`src/rtl/tcam_lookup_ctrl_if.sv`:
```
// tcam_lookup_ctrl_if: config, lookup-request and response channels between the router and the TCAM controller.
interface tcam_lookup_ctrl_if #(
   parameter int ID_WIDTH = 4,
   parameter int BITS = 2*ID_WIDTH,
   parameter int ADDR_W = 4
);
   logic                cfg_valid, cfg_ready, cfg_flush;
   logic [ADDR_W-1:0]   cfg_addr;
   logic [BITS-1:0]     cfg_data, cfg_mask;
   logic                req_valid, req_ready;
   logic [ID_WIDTH-1:0] req_id;
   logic                rsp_valid, rsp_ready;
   logic [ID_WIDTH-1:0] rsp_dst;
   modport master (
      output cfg_valid, cfg_flush, cfg_addr, cfg_data, cfg_mask, req_valid, req_id, rsp_ready,
      input  cfg_ready, req_ready, rsp_valid, rsp_dst
   );
   modport slave (
      input  cfg_valid, cfg_flush, cfg_addr, cfg_data, cfg_mask, req_valid, req_id, rsp_ready,
      output cfg_ready, req_ready, rsp_valid, rsp_dst
   );
endinterface

```
`src/rtl/tcam_lookup_ctrl.sv`:
```
// tcam_lookup_ctrl: arbitrates TCAM programming vs lookups, mirrors the compare/read phase, buffers results.
// Defining TCAM_CTRL_STATS_EN adds saturating stat_lookups/stat_miss counters.
module tcam_lookup_ctrl #(
   parameter int ID_WIDTH = 4,
   parameter int BITS = 2*ID_WIDTH,
   parameter int ADDR_W = 4,
   parameter int CAP_DLY = 1
) (
   input  logic                clk,
   input  logic                rst_n,
   tcam_lookup_ctrl_if.slave   bus,
   output logic                CS,
   output logic                WR,
   output logic                FLUSH,
   output logic                VBE,
   output logic                DCS,
   output logic                VBI,
   output logic [ADDR_W-1:0]   Addr_In,
   output logic [BITS-1:0]     Data_In,
   output logic [BITS-1:0]     Mask_In,
   output logic [ID_WIDTH-1:0] PacketID_In,
   input  logic [ID_WIDTH-1:0] DstID_In
`ifdef TCAM_CTRL_STATS_EN
   ,
   output logic [15:0]         stat_lookups,
   output logic [15:0]         stat_miss
`endif
);
   localparam int P = 2 + CAP_DLY;
   typedef enum logic [1:0] {PH_IDLE, PH_CMP, PH_RD} ph_t;
   typedef enum logic [1:0] {S_RUN, S_WRITE, S_FLUSH, S_DRAIN} st_t;
   ph_t                 m_ph, ph_nxt;
   st_t                 state;
   logic [P-1:0]        pipe;
   logic [ID_WIDTH-1:0] buf_q [2];
   logic                wr_ptr, rd_ptr;
   logic [1:0]          count;
   logic [2:0]          occ;
   logic                push, pop, cfg_go, req_go, wr_go;
   // occ counts buffered results plus lookups still travelling toward capture
   always_comb begin
      ph_nxt = (m_ph == PH_CMP) ? PH_RD : (!WR && !FLUSH) ? PH_CMP : PH_IDLE;
      occ = {1'b0, count};
      for (int i = 0; i < P; i++) occ = occ + 3'(pipe[i]);
   end
   assign push = pipe[P-1];
   assign pop = bus.rsp_valid && bus.rsp_ready;
   assign bus.rsp_valid = count != 2'd0;
   assign bus.rsp_dst = buf_q[rd_ptr];
   assign cfg_go = CS && state == S_RUN && bus.cfg_valid && pipe == '0;
   assign req_go = CS && state == S_RUN && !bus.cfg_valid && bus.req_valid && ph_nxt == PH_CMP && occ < 3'd2;
   assign wr_go = cfg_go && !bus.cfg_flush;
   assign bus.cfg_ready = cfg_go;
   assign bus.req_ready = req_go;
   always_ff @(posedge clk or negedge rst_n)
      if (!rst_n) begin
         m_ph <= PH_IDLE;
         state <= S_RUN;
         pipe <= '0;
         CS <= 1'b0;
         WR <= 1'b0;
         FLUSH <= 1'b0;
         VBE <= 1'b0;
         DCS <= 1'b0;
         VBI <= 1'b0;
         Addr_In <= '0;
         Data_In <= '0;
         Mask_In <= '0;
         PacketID_In <= '0;
         buf_q[0] <= '0;
         buf_q[1] <= '0;
         wr_ptr <= 1'b0;
         rd_ptr <= 1'b0;
         count <= 2'd0;
      end else begin
         m_ph <= ph_nxt;
         CS <= 1'b1;
         pipe <= {pipe[P-2:0], req_go};
         state <= cfg_go ? (bus.cfg_flush ? S_FLUSH : S_WRITE) :
                  (state == S_WRITE || state == S_FLUSH) ? S_DRAIN : S_RUN;
         WR <= wr_go;
         VBE <= wr_go;
         DCS <= wr_go;
         VBI <= wr_go;
         FLUSH <= cfg_go && bus.cfg_flush;
         Addr_In <= wr_go ? bus.cfg_addr : '0;
         Data_In <= wr_go ? bus.cfg_data : '0;
         Mask_In <= wr_go ? bus.cfg_mask : '0;
         if (req_go) PacketID_In <= bus.req_id;
         if (push) begin
            buf_q[wr_ptr] <= DstID_In;
            wr_ptr <= !wr_ptr;
         end
         if (pop) rd_ptr <= !rd_ptr;
         count <= count + {1'b0, push} - {1'b0, pop};
      end
`ifdef TCAM_CTRL_STATS_EN
   always_ff @(posedge clk or negedge rst_n)
      if (!rst_n) begin
         stat_lookups <= '0;
         stat_miss <= '0;
      end else if (FLUSH) begin
         stat_lookups <= '0;
         stat_miss <= '0;
      end else if (push) begin
         if (stat_lookups != 16'hFFFF) stat_lookups <= stat_lookups + 16'd1;
         if (DstID_In == '0 && stat_miss != 16'hFFFF) stat_miss <= stat_miss + 16'd1;
      end
`endif
endmodule

```
`src/flat_wrapper.sv`:
```
// flat-port wrapper written by rule: the top's interface ports become plain ports
module tcam_lookup_ctrl_flat 
#(
   parameter int ID_WIDTH = 4,
   parameter int BITS = 2*ID_WIDTH,
   parameter int ADDR_W = 4,
   parameter int CAP_DLY = 1
)
  (clk, rst_n, CS, WR, FLUSH, VBE, DCS, VBI, Addr_In, Data_In, Mask_In, PacketID_In, DstID_In, bus_cfg_valid, bus_cfg_flush, bus_cfg_addr, bus_cfg_data, bus_cfg_mask, bus_req_valid, bus_req_id, bus_rsp_ready, bus_cfg_ready, bus_req_ready, bus_rsp_valid, bus_rsp_dst);
  tcam_lookup_ctrl_if #(.ID_WIDTH(ID_WIDTH), .BITS(BITS), .ADDR_W(ADDR_W)) bus_i ();
  input  logic clk;
  input  logic rst_n;
  output logic CS;
  output logic WR;
  output logic FLUSH;
  output logic VBE;
  output logic DCS;
  output logic VBI;
  output logic [ADDR_W-1:0] Addr_In;
  output logic [BITS-1:0] Data_In;
  output logic [BITS-1:0] Mask_In;
  output logic [ID_WIDTH-1:0] PacketID_In;
  input  logic [ID_WIDTH-1:0] DstID_In;
  input wire logic [$bits(bus_i.cfg_valid)-1:0] bus_cfg_valid;
  input wire logic [$bits(bus_i.cfg_flush)-1:0] bus_cfg_flush;
  input wire logic [$bits(bus_i.cfg_addr)-1:0] bus_cfg_addr;
  input wire logic [$bits(bus_i.cfg_data)-1:0] bus_cfg_data;
  input wire logic [$bits(bus_i.cfg_mask)-1:0] bus_cfg_mask;
  input wire logic [$bits(bus_i.req_valid)-1:0] bus_req_valid;
  input wire logic [$bits(bus_i.req_id)-1:0] bus_req_id;
  input wire logic [$bits(bus_i.rsp_ready)-1:0] bus_rsp_ready;
  output wire logic [$bits(bus_i.cfg_ready)-1:0] bus_cfg_ready;
  output wire logic [$bits(bus_i.req_ready)-1:0] bus_req_ready;
  output wire logic [$bits(bus_i.rsp_valid)-1:0] bus_rsp_valid;
  output wire logic [$bits(bus_i.rsp_dst)-1:0] bus_rsp_dst;
  assign bus_i.cfg_valid = bus_cfg_valid;
  assign bus_i.cfg_flush = bus_cfg_flush;
  assign bus_i.cfg_addr = bus_cfg_addr;
  assign bus_i.cfg_data = bus_cfg_data;
  assign bus_i.cfg_mask = bus_cfg_mask;
  assign bus_i.req_valid = bus_req_valid;
  assign bus_i.req_id = bus_req_id;
  assign bus_i.rsp_ready = bus_rsp_ready;
  assign bus_cfg_ready = bus_i.cfg_ready;
  assign bus_req_ready = bus_i.req_ready;
  assign bus_rsp_valid = bus_i.rsp_valid;
  assign bus_rsp_dst = bus_i.rsp_dst;
  tcam_lookup_ctrl #(.ID_WIDTH(ID_WIDTH), .BITS(BITS), .ADDR_W(ADDR_W), .CAP_DLY(CAP_DLY)) u_core (.clk(clk), .rst_n(rst_n), .bus(bus_i), .CS(CS), .WR(WR), .FLUSH(FLUSH), .VBE(VBE), .DCS(DCS), .VBI(VBI), .Addr_In(Addr_In), .Data_In(Data_In), .Mask_In(Mask_In), .PacketID_In(PacketID_In), .DstID_In(DstID_In));
endmodule
```
`config.mk`:
```
export PLATFORM = ihp-sg13g2
export DESIGN_NAME = tcam_lookup_ctrl_flat
export DESIGN_NICKNAME = d
export VERILOG_FILES = /design/src/rtl/tcam_lookup_ctrl_if.sv /design/src/rtl/tcam_lookup_ctrl.sv /design/src/flat_wrapper.sv
export SDC_FILE = /design/constraint.sdc
export NUM_CORES = 1
export LEC_CHECK = 0
export ABC_CLOCK_PERIOD_IN_PS = 1100
export BUFFER_PORTS_ARGS = -buffer_cell sg13g2_buf_4
export CORE_ASPECT_RATIO = 1.1
export CORE_MARGIN = 20
export CORE_UTILIZATION = 44
export CTS_CLUSTER_DIAMETER = 150
export DETAILED_ROUTE_END_ITERATION = 6
export PLACE_DENSITY_LB_ADDON = 0.2
export SYNTH_ARGS = -nofsm -noshare
export SYNTH_HDL_FRONTEND = slang
export SYNTH_SLANG_ARGS = --single-unit
```
`constraint.sdc`:
```
create_clock -name clk -period 1.1 [get_ports clk]
set_clock_uncertainty 0.05 [all_clocks]
set_input_delay 0.055 -clock clk [delete_from_list [all_inputs] [get_ports clk]]
set_output_delay 0.055 -clock clk [all_outputs]
set_load 0.01 [all_outputs]
```
### Yosys cells after proc, flatten, opt, wreduce, memory -nomap -nowiden

Index checks and enable logic that the tools add are counted.

| word-level totals | value |
|---|---|
| register bits after elaboration | 46 |
| bits in writable memories | 0 |
| bits in read-only memories | 0 |
| bits of input ports | 34 |
| logic and storage cells | 66 |
| output and inout port bits | 37 |
| latch bits | 0 |
| memories | 0 |

| operators by class | value |
|---|---|
| shift-type cells | 0 |
| divide/modulo/power cells | 0 |
| reduce and logical (&&, ||, !) cells | 22 |
| $mul | 0 |
| $lt $le $gt $ge | 4 |
| eq/ne operators | 4 |
| bitwise operators | 2 |
| $add $sub $neg | 5 |
| multiplexer cells | 14 |

Operators with widths:

| cell | number |
|---|---|
| $mux 4 | 5 |
| $mux 8 | 2 |
| $logic_and 1x1->1 | 12 |
| $bwmux 8 | 1 |
| $mux 2 | 4 |
| $add 3x1->3 | 2 |
| $eq 2x1->1 const B | 3 |
| $logic_not 1->1 | 6 |
| $demux 4 s1 | 1 |
| $ge 2x2->1 const B | 2 |
| $not 1->2 | 2 |
| $add 2x1->3 | 1 |
| $logic_not 3->1 | 1 |
| $lt 3x2->1 const B | 1 |
| $add 2x1->2 | 1 |
| $eq 2x2->1 const B | 1 |
| $logic_not 2->1 | 1 |
| $lt 2x1->1 const B | 1 |
| $reduce_bool 2->1 | 1 |
| $sub 2x1->2 | 1 |
| $logic_or 1x1->1 | 1 |
| $mux 1 | 1 |

### Longest topological paths before layout

Gate-level depths: netlist (run 1).

| logic depth | value |
|---|---|
| depth in word-level cells | 7 |
| mapped depth | 5 |
| depth with buffers taken out | 4 |

### Least setup slack after synthesis (run 1)

No wires, ideal clock.

| path | value |
|---|---|
| kind | register -> register |
| start | register u_core.pipe[2] |
| end | register u_core.PacketID_In[0] |
| path slack | -0.004 ns |
| data required time | 0.928 ns |
| data arrival time | 0.933 ns |
| period minus slack after synthesis | 1.104 ns |
| library setup time | 0.122 ns |
| stages on the path, launching flop included | 5 |
| buffers on the path | 0 |
| path through | dfrbpq_1 > o21ai_1 > nand3_1 > nor4_2 > mux2_1 |

| on the way | value |
|---|---|
| cells in the longest elaborated chain, start to end | 3 |

RTL lines:

| item | RTL line | RTL |
|---|---|---|
| from (decl) | tcam_lookup_ctrl.sv:34 | `logic [P-1:0] pipe;` |
| from (signal assigned) | tcam_lookup_ctrl.sv:78 | `pipe <= {pipe[P-2:0], req_go};` |
| $add 3x1->3 | tcam_lookup_ctrl.sv:44 | `for (int i = 0; i < P; i++) occ = occ + 3'(pipe[i]);` |
| $lt 3x2->1 | tcam_lookup_ctrl.sv:51 | `assign req_go = CS && state == S_RUN && !bus.cfg_valid && bus.req_valid && ph_nxt == PH_CMP && occ < 3'd2;` |
| $logic_and 1x1->1 | tcam_lookup_ctrl.sv:51 |  |
| net bus_req_ready | flat_wrapper.sv:33 | `output wire logic [$bits(bus_i.req_ready)-1:0] bus_req_ready;` |
| to (signal assigned) | tcam_lookup_ctrl.sv:89 | `if (req_go) PacketID_In <= bus.req_id;` |
| to (decl) | tcam_lookup_ctrl.sv:21 | `output logic [ID_WIDTH-1:0] PacketID_In,` |

The timed path passes the listed nets, and every way through them passes these cells.
A chain may end at the register's enable or synchronous reset.

### Final worst setup path (run 1)

| path | value |
|---|---|
| start | register u_core.m_ph[0] |
| end | output port bus_req_ready |

| on the way | value |
|---|---|
| cells in the longest elaborated chain, start to end | 5 |

RTL lines:

| item | RTL line | RTL |
|---|---|---|
| from (decl) | tcam_lookup_ctrl.sv:32 | `ph_t m_ph, ph_nxt;` |
| from (signal assigned) | tcam_lookup_ctrl.sv:76 | `m_ph <= ph_nxt;` |
| $eq 2x1->1 | tcam_lookup_ctrl.sv:42 | `ph_nxt = (m_ph == PH_CMP) ? PH_RD : (!WR && !FLUSH) ? PH_CMP : PH_IDLE;` |
| $mux 2 | tcam_lookup_ctrl.sv:42 |  |
| net u_core.ph_nxt[1] | tcam_lookup_ctrl.sv:32 |  |
| $eq 2x1->1 | tcam_lookup_ctrl.sv:51 |  |
| $logic_and 1x1->1 (2 in a row) | tcam_lookup_ctrl.sv:51 |  |
| to (decl) | flat_wrapper.sv:33 |  |

The timed path passes the listed nets, and every way through them passes these cells.

==> impl_metrics.tcl, run 1 <==
set metrics [dict create \
    initial_utilization 0.469 \
    place.gp.congestion 0.575 \
    drc_errors 0 \
    firstDrtPassIters 4 \
    fill_cells 269 \
    p_int_mw 3.53 \
    period_share 1.00 \
    rows 22 \
    p_comb_frac 0.180 \
    ys_seq_elements 46 \
    worstPathMaxFanout 5 \
    p_per_area_mw_per_mm2 853 \
    wl_um 6420 \
    cp_cell_sequence "nor2b_2 -> or3_1 -> nor4_2 -> buf_4 -> buf_8" \
    syn-instance-count 124 \
    pre_cts_slack_ns 0.0551 \
    grt_pass1_vias 1386 \
    min_path_cells 4 \
    rsz0062_at_grt "true" \
    crit_slowest_cell "dfrbpq_1" \
    vias 1243 \
    die-area_mm2 0.0154 \
    finalPower_mw 4.23 \
    worst-path-stages 5 \
    fin_crit_ns 1.10 \
    sw_frac_of_total 0.167 \
    multi_input_area_um2 813 \
    antenna_found_initial 0 \
    cp_top_family "simple AND/OR/NAND/NOR gates" \
    well_tap_count 0 \
    final-setup-viol-count 1 \
    clock-sinks 46 \
    ys.flop_type "dfrbpq_1" \
    clkPwrFrac 0.166 \
    antenna_cells 0 \
    max_slew_margin 0.904 \
    cap_violations 0 \
    overflow 0 \
    ir_worst_vdd_v 0.00460 \
    status "finished, violations left" \
    worst-r2r-cell-count 6 \
    syn-mean-instance-area_um2 25.2 \
    drt_iter0_markers 47 \
    die_w_um 120 \
    areaGrowthSynthToFinish_pct 58.9 \
    fmax_mhz 908 \
    setup_tns_ns -0.00111 \
    cts_tree "done" \
    path_clk_slew_ns 0.04 \
    seqPwrFrac 0.653 \
    hold_viol 0 \
    post_dp_cell_area_mm2 0.00422 \
    avgRoutedWirePerCell_um 25.2 \
    final_util 0.745 \
    clock_latency_ns 0.22 \
    mappedNetlistNets 158 \
    seqCellArea_mm2 0.00226 \
    yosysUniqueCellTypes 21 \
    grt_max_degree 9 \
    setup_slack_ns -0.00111 \
    fp.dieH_um 128 \
    cts_inserted_buffers 9 \
    drv_fanout 0 \
    portBuffers 70 \
    tightest_slew_ns 0.240 \
    cts_buffer_depth 2 \
    grt_usage 0.0605 \
    cp_slowest_stage_delay_ns 0.17 \
    critPathRequiredTime_ns 1.00 \
    ys_seq_area_frac 0.721 \
    crit_arrival_ns 1.00 \
    design_area_mm2 0.00496 \
    slew_violations 0 \
    hold_class "in2reg" \
    antenna_left 0 \
    crit_type "reg2out" \
    syn_area_mm2 0.00312 \
    dp_hpwl_um 4890 \
    violations "setup timing" \
    yosys_warnings 1 \
    startpoint_type "register" \
    via_per_inst 4.87 \
    worst-path-buf-inv 2 \
    core_area_mm2 0.00667 \
    p_switching_uw 707 \
    clockRootBuffer "buf_4" \
    layout.nets 284 \
    grt_first_pass_wirelength_um 9720 \
    h-tree-depth 3 \
    ioPinCount 71 \
    cp-end-kind "output port" \
    layout-drive-gt1-share 0.369 \
    power.leakage_nw 156 \
]
[worst min-delay path, delay by kind of cell]
| family | cells | cell delay [ns] |
|---|---|---|
| and+or+nand+nor | 2 | 0.08 |
| buffers and inverters | 2 | 0.14 |
[Yosys cell counts (3+ instances only)]
cell      number  area [µm²]
buf_1          3        21.8
nor2_1         5        36.3
o21ai_1        4        36.3
nor2b_1        4        36.3
nand2_1        3        21.8
xnor2_1        3        43.5
mux2_1        16         290
and2_1        21         191
dfrbpq_1      46        2250
inv_1          3        16.3
[state kept, by name, indices dropped and copies added (netlist names)]
register / flops
u_core.Mask_In: 8
u_core.pipe: 3
u_core.wr_ptr: 1
u_core.WR: 1
u_core.Data_In: 8
u_core.PacketID_In: 4
u_core.FLUSH: 1
u_core.Addr_In: 4
u_core.state: 2
u_core.count: 2
u_core.rd_ptr: 1
u_core.CS: 1
u_core.m_ph: 2
u_core.buf_q: 8
[cells by family (layout without fill, tap and decap cells)]
logic type	count (synthesis)	after routing	synth area share
DFF	46	46	0.721
and+or+nand+nor	43	43	0.130
muxes	16	16	0.0929
buffers and inverters	8	139	0.0180
AOI/OAI and AO/OA	6	6	0.0174
xor gates and xnor gates	4	4	0.0186
other	1	1	0.00232
[power groups by stage]
| stage | sequential (mW) | clock, mW | combinational [mW] |
|---|---|---|---|
| after floorplan | 2.79 | 0 | 0.299 |
| after global placement | 2.79 | 0 | 0.679 |
| after detailed placement | 2.80 | 0 | 0.688 |
| after CTS | 2.77 | 0.734 | 0.770 |
| after global routing | 2.78 | 0.792 | 0.825 |
| final | 2.77 | 0.704 | 0.764 |
[stage by stage]
stage | hold slack, ns | cells
5_1_grt | 0.0115 | 255
3_3_place_gp | 0.150 | 204
2_1_floorplan | 0.0915 | 124
3_5_place_dp | 0.154 | 204
4_1_cts | 0.0215 | 255
6_report | 0.0362 | 255
[cell type report]
| class | count | area share |
|---|---|---|
| inverter | 3 | 0.00329 |
| timing repair buffer | 120 | 0.341 |
| sequential | 46 | 0.455 |
| clock inverter | 2 | 0.00219 |
| clock buffer | 14 | 0.0336 |
| tie | 1 | 0.00146 |
| multi-input combinational | 69 | 0.164 |
[path summary, 6_finish.rpt]
check,from,to,slack [ns]
worst max-delay path,u_core.m_ph[0],bus_req_ready,-0.001
worst min-delay path,bus_req_valid,u_core.pipe[0],0.04
worst max register to register,u_core.m_ph[0],u_core.PacketID_In[3],-0.001
worst min register to register,u_core.pipe[0],u_core.pipe[1],0.19
max in group asynchronous,rst_n,u_core.buf_q[6],0.66
min in group asynchronous,rst_n,u_core.Mask_In[2],0.10
[per-layer routing]
metal / share of wire / routed length [µm] / GRT usage / vias up
Metal4: 0.0070 / 45 / 0 / 0
Metal1: - / - / - / 696
Metal3: 0.38 / 2460 / 0.0845 / 12
Metal2: 0.61 / 3920 / 0.169 / 535
Metal5: 0 / 0 / 0 / -
[cell usage in the layout, fill, tap and decap left out]
cell type,count
or3_1,1
nor2b_2,2
a21oi_2,1
buf_2,5
nand3_1,2
and4_1,1
nand2_1,3
xor2_1,1
buf_1,17
or2_1,1
and2_1,21
dfrbpq_2,3
buf_8,1
dfrbpq_1,43
dlygate4sd3_1,30
nand2b_1,2
xnor2_1,3
nor2_1,5
inv_1,5
nor2b_1,4
a21oi_1,1
tiehi,1
mux2_1,16
o21ai_1,4
buf_4,81
nor4_2,1
[repair_timing]
action                     in CTS  in global routing
pin swaps                       2                  2
gates resized for setup         4                  7
hold buffers                   30                  0
hold endpoints to repair       35                  0
setup endpoints to repair       1                 23
setup buffers                   5                  0
(Power assumes the default switching activity.)
==> run 2: changes to the inputs <==
- ABC_AREA: default -> 1
- CORE_UTILIZATION: 44 -> 45
- PLACE_DENSITY: default -> 0.81
- PLACE_DENSITY_LB_ADDON: 0.2 -> default
==> run 2 against run 1 <==
Effect of this change: the run now ends clean; clock power shrank 9.9%; sequential cell count is the same; area after synthesis grew 8.7%; critical path depth grew 1; final area grew 3.9%; first-iteration DRC count grew 30%; non-clock buffer count grew 3; register-to-register slack gained 0.05 ns; highest routed layer unchanged.
==> impl_metrics.tcl, run 2 <==
set metrics [dict create \
    power.leakage_nw 178 \
    p_per_area_mw_per_mm2 866 \
    clock-sinks 46 \
    startpoint_type "register" \
    fp.dieH_um 131 \
    ys_top_cells_by_count "46 x dfrbpq_1, 34 x nand2_1, 18 x inv_1, 18 x nor2b_2, 9 x o21ai_1" \
    timing.hold.ws_ns 0.0533 \
    die-area_mm2 0.0161 \
    ys_seq_elements 46 \
    firstDrtPassIters 4 \
    clock_latency_ns 0.22 \
    synth_top_area_cell "dfrbpq_1" \
    wl_um 6770 \
    final-setup-viol-count 0 \
    status "finished clean" \
    h-tree-depth 3 \
    tightest_slew_ns 0.211 \
    via_per_inst 5.03 \
    place.gp.congestion 0.545 \
    cts_inserted_buffers 9 \
    final_cells 295 \
    grt_pass1_vias 1548 \
    syn-mean-instance-area_um2 20.3 \
    core_area_mm2 0.00718 \
    synth_top_area_share 0.664 \
    fmax_mhz 922 \
    rows 23 \
    ys_seq_area_frac 0.664 \
    clockRootBuffer "buf_4" \
    fin_crit_ns 1.08 \
    synth_area_leaders "dfrbpq_1 66%, nand2_1 7.3%, nor2b_2 6.7%" \
    mostFrequentLayoutCells "80 x buf_4, 43 x dfrbpq_1, 30 x nand2_1, 30 x dlygate4sd3_1, 19 x inv_1" \
    finalPower_mw 4.47 \
    path_clk_slew_ns 0.04 \
    die_w_um 123 \
    grt_max_degree 9 \
    ys.flop_type "dfrbpq_1" \
    placed_cells 243 \
    hold_viol 0 \
    initial_utilization 0.473 \
    portBuffers 70 \
    layout.nets 329 \
    grt_first_pass_wirelength_um 10500 \
    dp_hpwl_um 4870 \
    syn-instance-count 167 \
    final_common_cell "buf_4" \
    avgRoutedWirePerCell_um 23.0 \
    critPathRequiredTime_ns 1.00 \
    drt_iter0_markers 61 \
    reg_top3 "u_core.Data_In (8), u_core.Mask_In (8), u_core.buf_q (8)" \
    antenna_left 0 \
    areaGrowthSynthToFinish_pct 52.0 \
    layout-drive-gt1-share 0.400 \
    max_slew_margin 0.916 \
    setup_tns_ns 0 \
    cts_buffer_depth 2 \
    well_tap_count 0 \
    grt_usage 0.0602 \
    hold_class "in2reg" \
    syn_area_mm2 0.00339 \
    antenna_found_initial 0 \
    worstPathMaxFanout 4 \
    drc_errors 0 \
    antenna_cells 0 \
    cap_violations 0 \
    yosysUniqueCellTypes 21 \
    ir_worst_vdd_v 0.0131 \
    synth.most_common_cell "dfrbpq_1" \
    yosys_warnings 1 \
    period_share 0.986 \
    crit_type "reg2out" \
    vias 1483 \
    slew_violations 0 \
    crit_arrival_ns 0.98 \
    cp-end-kind "output port" \
    cts_tree "done" \
    mappedNetlistNets 201 \
    ioPinCount 71 \
    overflow 0 \
    drv_fanout 0 \
]
-- run 2: changes by cell type after synthesis, sizes merged, moves of 4 or more --
cell,change
nand2,+33
and2,-21
inv,+15
nor2b,+14
mux2,-12
nor2,+5
o21ai,+5
nand4,+4
nor3,+4
-- run 2: critical path, cell delays in order (launching register included) --
cell,delay (ns)
dfrbpq_2,0.20
inv_2,0.04
nand3_1,0.12
nor2_2,0.09
nand3_1,0.12
inv_1,0.07
buf_4,0.10
-- run 2: cell type report --
| cell class | count | area, µm² |
|---|---|---|
| clock buffers | 9 | 131 |
| clock inverters | 2 | 10.9 |
| fillers | 298 | 2020 |
| inverters | 18 | 99.8 |
| multi-input cells | 96 | 965 |
| flip-flops and latches | 46 | 2260 |
| tie cells | 1 | 7.26 |
| repair buffers | 123 | 1690 |
-- run 2: logic make-up (layout without fill, tap and decap cells) --
logic type | count (synthesis) | in the layout | synth area share
compound gates | 10 | 10 | 0.0267
xor+xnor | 4 | 4 | 0.0171
buf+inv | 24 | 152 | 0.0561
flops | 46 | 46 | 0.664
mux | 4 | 4 | 0.0214
other cells | 1 | 1 | 0.00214
simple gates | 78 | 78 | 0.213
-- run 2: through the flow --
| stage | cell area (µm²) | util | worst slack [ns] |
|---|---|---|---|
| after floorplan | 3390 | - | 0.151 |
| after global placement | 4420 | 0.616 | 0.148 |
| after detailed placement | 4420 | 0.616 | 0.0932 |
| after CTS | 5070 | 0.707 | 0.0268 |
| after global routing | 5160 | 0.719 | -0.0851 |
| final | 5160 | 0.719 | 0.0153 |
-- run 2: metal layers --
layer	track usage	part of all wire	vias up	routed length, µm
Metal4	0.00380	0.042	0	281
Metal1	-	-	809	-
Metal2	0.171	0.58	645	3930
Metal5	0	0	-	0
Metal3	0.0789	0.38	29	2560
-- run 2: path summary, 6_finish.rpt --
kind | from | end | slack [ns] | depth (start not counted)
worst max-delay path | u_core.count[1] | bus_req_ready | 0.02 | 6
max in group asynchronous | rst_n | u_core.PacketID_In[3] | 0.27 | 4
worst max register to register | u_core.count[1] | u_core.PacketID_In[3] | 0.05 | 8
worst min-delay path | bus_cfg_valid | u_core.FLUSH | 0.05 | 5
min in group asynchronous | rst_n | u_core.Mask_In[0] | 0.37 | 2
worst min register to register | u_core.pipe[1] | u_core.pipe[2] | 0.16 | 0
-- run 2: where the power goes --
group	internal (mW)	switching [mW]
sequential	2.72	0.141
clock	0.305	0.328
combinational	0.578	0.396
-- run 2: repair_timing --
item	CTS	global route
hold buffers	30	0
setup endpoints to repair	1	12
setup buffers	3	8
gates resized for setup	0	10
pin swaps	2	5
endpoints found under the hold margin	39	0
==> run 3: changes to the inputs <==
- CORE_UTILIZATION: 45 -> 46
- CTS_BUF_LIST: default -> sg13g2_buf_2
- PLACE_DENSITY: 0.81 -> 0.82
==> run 3 against run 2 <==
Effect of this change: final area decreased by 0.11%; worst setup slack got worse by 0.048 ns; the run now ends with setup timing unresolved; count of clock-buffer cells in the layout is the same; combinational power grew 5%.
==> impl_metrics.tcl, run 3 (same netlist as run 2, synthesis figures left out) <==
set metrics [dict create \
    grt_usage 0.0652 \
    slew_violations 0 \
    rsz0062_at_grt "true" \
    cp_slowest_stage_delay_ns 0.21 \
    reg_top3 "u_core.Data_In (8), u_core.Mask_In (8), u_core.buf_q (8)" \
    startpoint_type "register" \
    max_slew_margin 0.916 \
    r2r-end "u_core.PacketID_In[1]" \
    rows 23 \
    layout.nets 330 \
    cts_buffer_depth 2 \
    core_area_mm2 0.00709 \
    critPathRequiredTime_ns 1.00 \
    antenna_left 0 \
    avgRoutedWirePerCell_um 27.3 \
    timing.hold.ws_ns 0.0541 \
    clock_latency_ns 0.26 \
    drc_errors 0 \
    ioPinCount 71 \
    final-setup-viol-count 1 \
    hold_viol 0 \
    cp_cell_sequence "inv_1 -> nand3_1 -> nor2_2 -> nand3_1 -> inv_1 -> buf_8" \
    power.leakage_nw 181 \
    worst-r2r-cell-count 8 \
    grt_first_pass_wirelength_um 11300 \
    drv_fanout 0 \
    min_path_cells 4 \
    areaGrowthSynthToFinish_pct 51.8 \
    well_tap_count 0 \
    setup_slack_ns -0.0326 \
    layout-drive-gt1-share 0.402 \
    setup_tns_ns -0.0326 \
    wl_um 8080 \
    rr_startpoint "u_core.count[1]" \
    grt_pass1_vias 1616 \
    overflow 0 \
    crit_arrival_ns 1.03 \
    h-tree-depth 3 \
    period_share 1.03 \
    crit_slowest_cell "dfrbpq_2" \
    final_common_cell "buf_4" \
    antenna_found_initial 0 \
    cts_inserted_buffers 9 \
    initial_utilization 0.479 \
    ir_worst_vdd_v 0.0116 \
    dp_hpwl_um 5190 \
    regToRegSetupSlack_ns 0.02 \
    violations "setup timing" \
    path_clk_slew_ns 0.07 \
    drt_iter0_markers 65 \
    mostFrequentLayoutCells "70 x buf_4, 41 x dfrbpq_1, 31 x dlygate4sd3_1" \
    die_w_um 122 \
    hold_end "u_core.rd_ptr" \
    antenna_cells 0 \
    vias 1599 \
    cts_tree "done" \
    grt_max_degree 9 \
    crit_type "reg2out" \
    clock-sinks 46 \
    via_per_inst 5.40 \
    cp-end-kind "output port" \
    clockRootBuffer "buf_2" \
    tightest_slew_ns 0.210 \
    fmax_mhz 883 \
    portBuffers 70 \
    cap_violations 0 \
    p_per_area_mw_per_mm2 856 \
    die-area_mm2 0.0159 \
    status "finished, violations left" \
    min_from "bus_rsp_ready" \
    firstDrtPassIters 4 \
    fin_crit_ns 1.13 \
    hold_class "in2reg" \
    worstPathMaxFanout 4 \
    place.gp.congestion 0.558 \
    fp.dieH_um 130 \
]
-- run 3: stage by stage --
stage                     total power, mW  setup WS [ns]   util  cells  cell area (µm²)
final                                4.41        -0.0326  0.727    296             5150
after global routing                 4.57         -0.140  0.727    296             5150
after CTS                            4.33        0.00814  0.715    292             5070
after detailed placement             3.78         0.0504  0.628    248             4450
after global placement               3.74         0.0903  0.628    248             4450
after floorplan                      3.32          0.151      -    167             3390
-- run 3: timing repair --
action | in CTS | in global routing
endpoints found under the hold margin | 37 | 0
hold buffers | 31 | 0
pin swaps | 2 | 3
endpoints found under the setup margin | 1 | 25
setup buffers | 2 | 4
resized for setup | 2 | 14
-- run 3: per-layer routing --
metal,vias up,part of all wire,wire length [µm],GRT usage
Metal2,760,0.62,4980,0.180
Metal3,29,0.37,2960,0.0892
Metal4,0,0.018,144,0
Metal1,810,-,-,-
Metal5,-,0,0,0
-- run 3: worst max path at each step --
stage / from / endpoint / slack (ns) / depth (start not counted)
final: u_core.count[1] / bus_req_ready / -0.03 / 6
after global routing: u_core.count[1] / bus_req_ready / -0.14 / 6
after CTS: u_core.pipe[2] / bus_req_ready / 0.008 / 7
after detailed placement: u_core.state[0] / u_core.Addr_In[3] / 0.05 / 6
after global placement: u_core.state[0] / u_core.Mask_In[2] / 0.09 / 6
after floorplan: u_core.pipe[2] / u_core.Addr_In[3] / 0.15 / 7
-- run 3: power breakdown --
group          internal (mW)  total, mW  switching, mW
logic                  0.586       1.02          0.434
clock network          0.168      0.530          0.362
registers               2.71       2.86          0.154
-- run 3: layout make-up --
type | instances | area, µm²
Clock buffer | 9 | 81.6
Clock inverter | 2 | 10.9
Fill cell | 251 | 1940
Inverter | 18 | 98.0
Multi-Input combinational cell | 96 | 969
Sequential cell | 46 | 2260
Tie cell | 1 | 7.26
Timing Repair Buffer | 124 | 1730
-- run 3: critical path, delay by kind of cell (launching register included) --
kind / cells / cell delay [ns]
buf+inv: 3 / 0.22
flops: 1 / 0.21
simple gates: 3 / 0.34
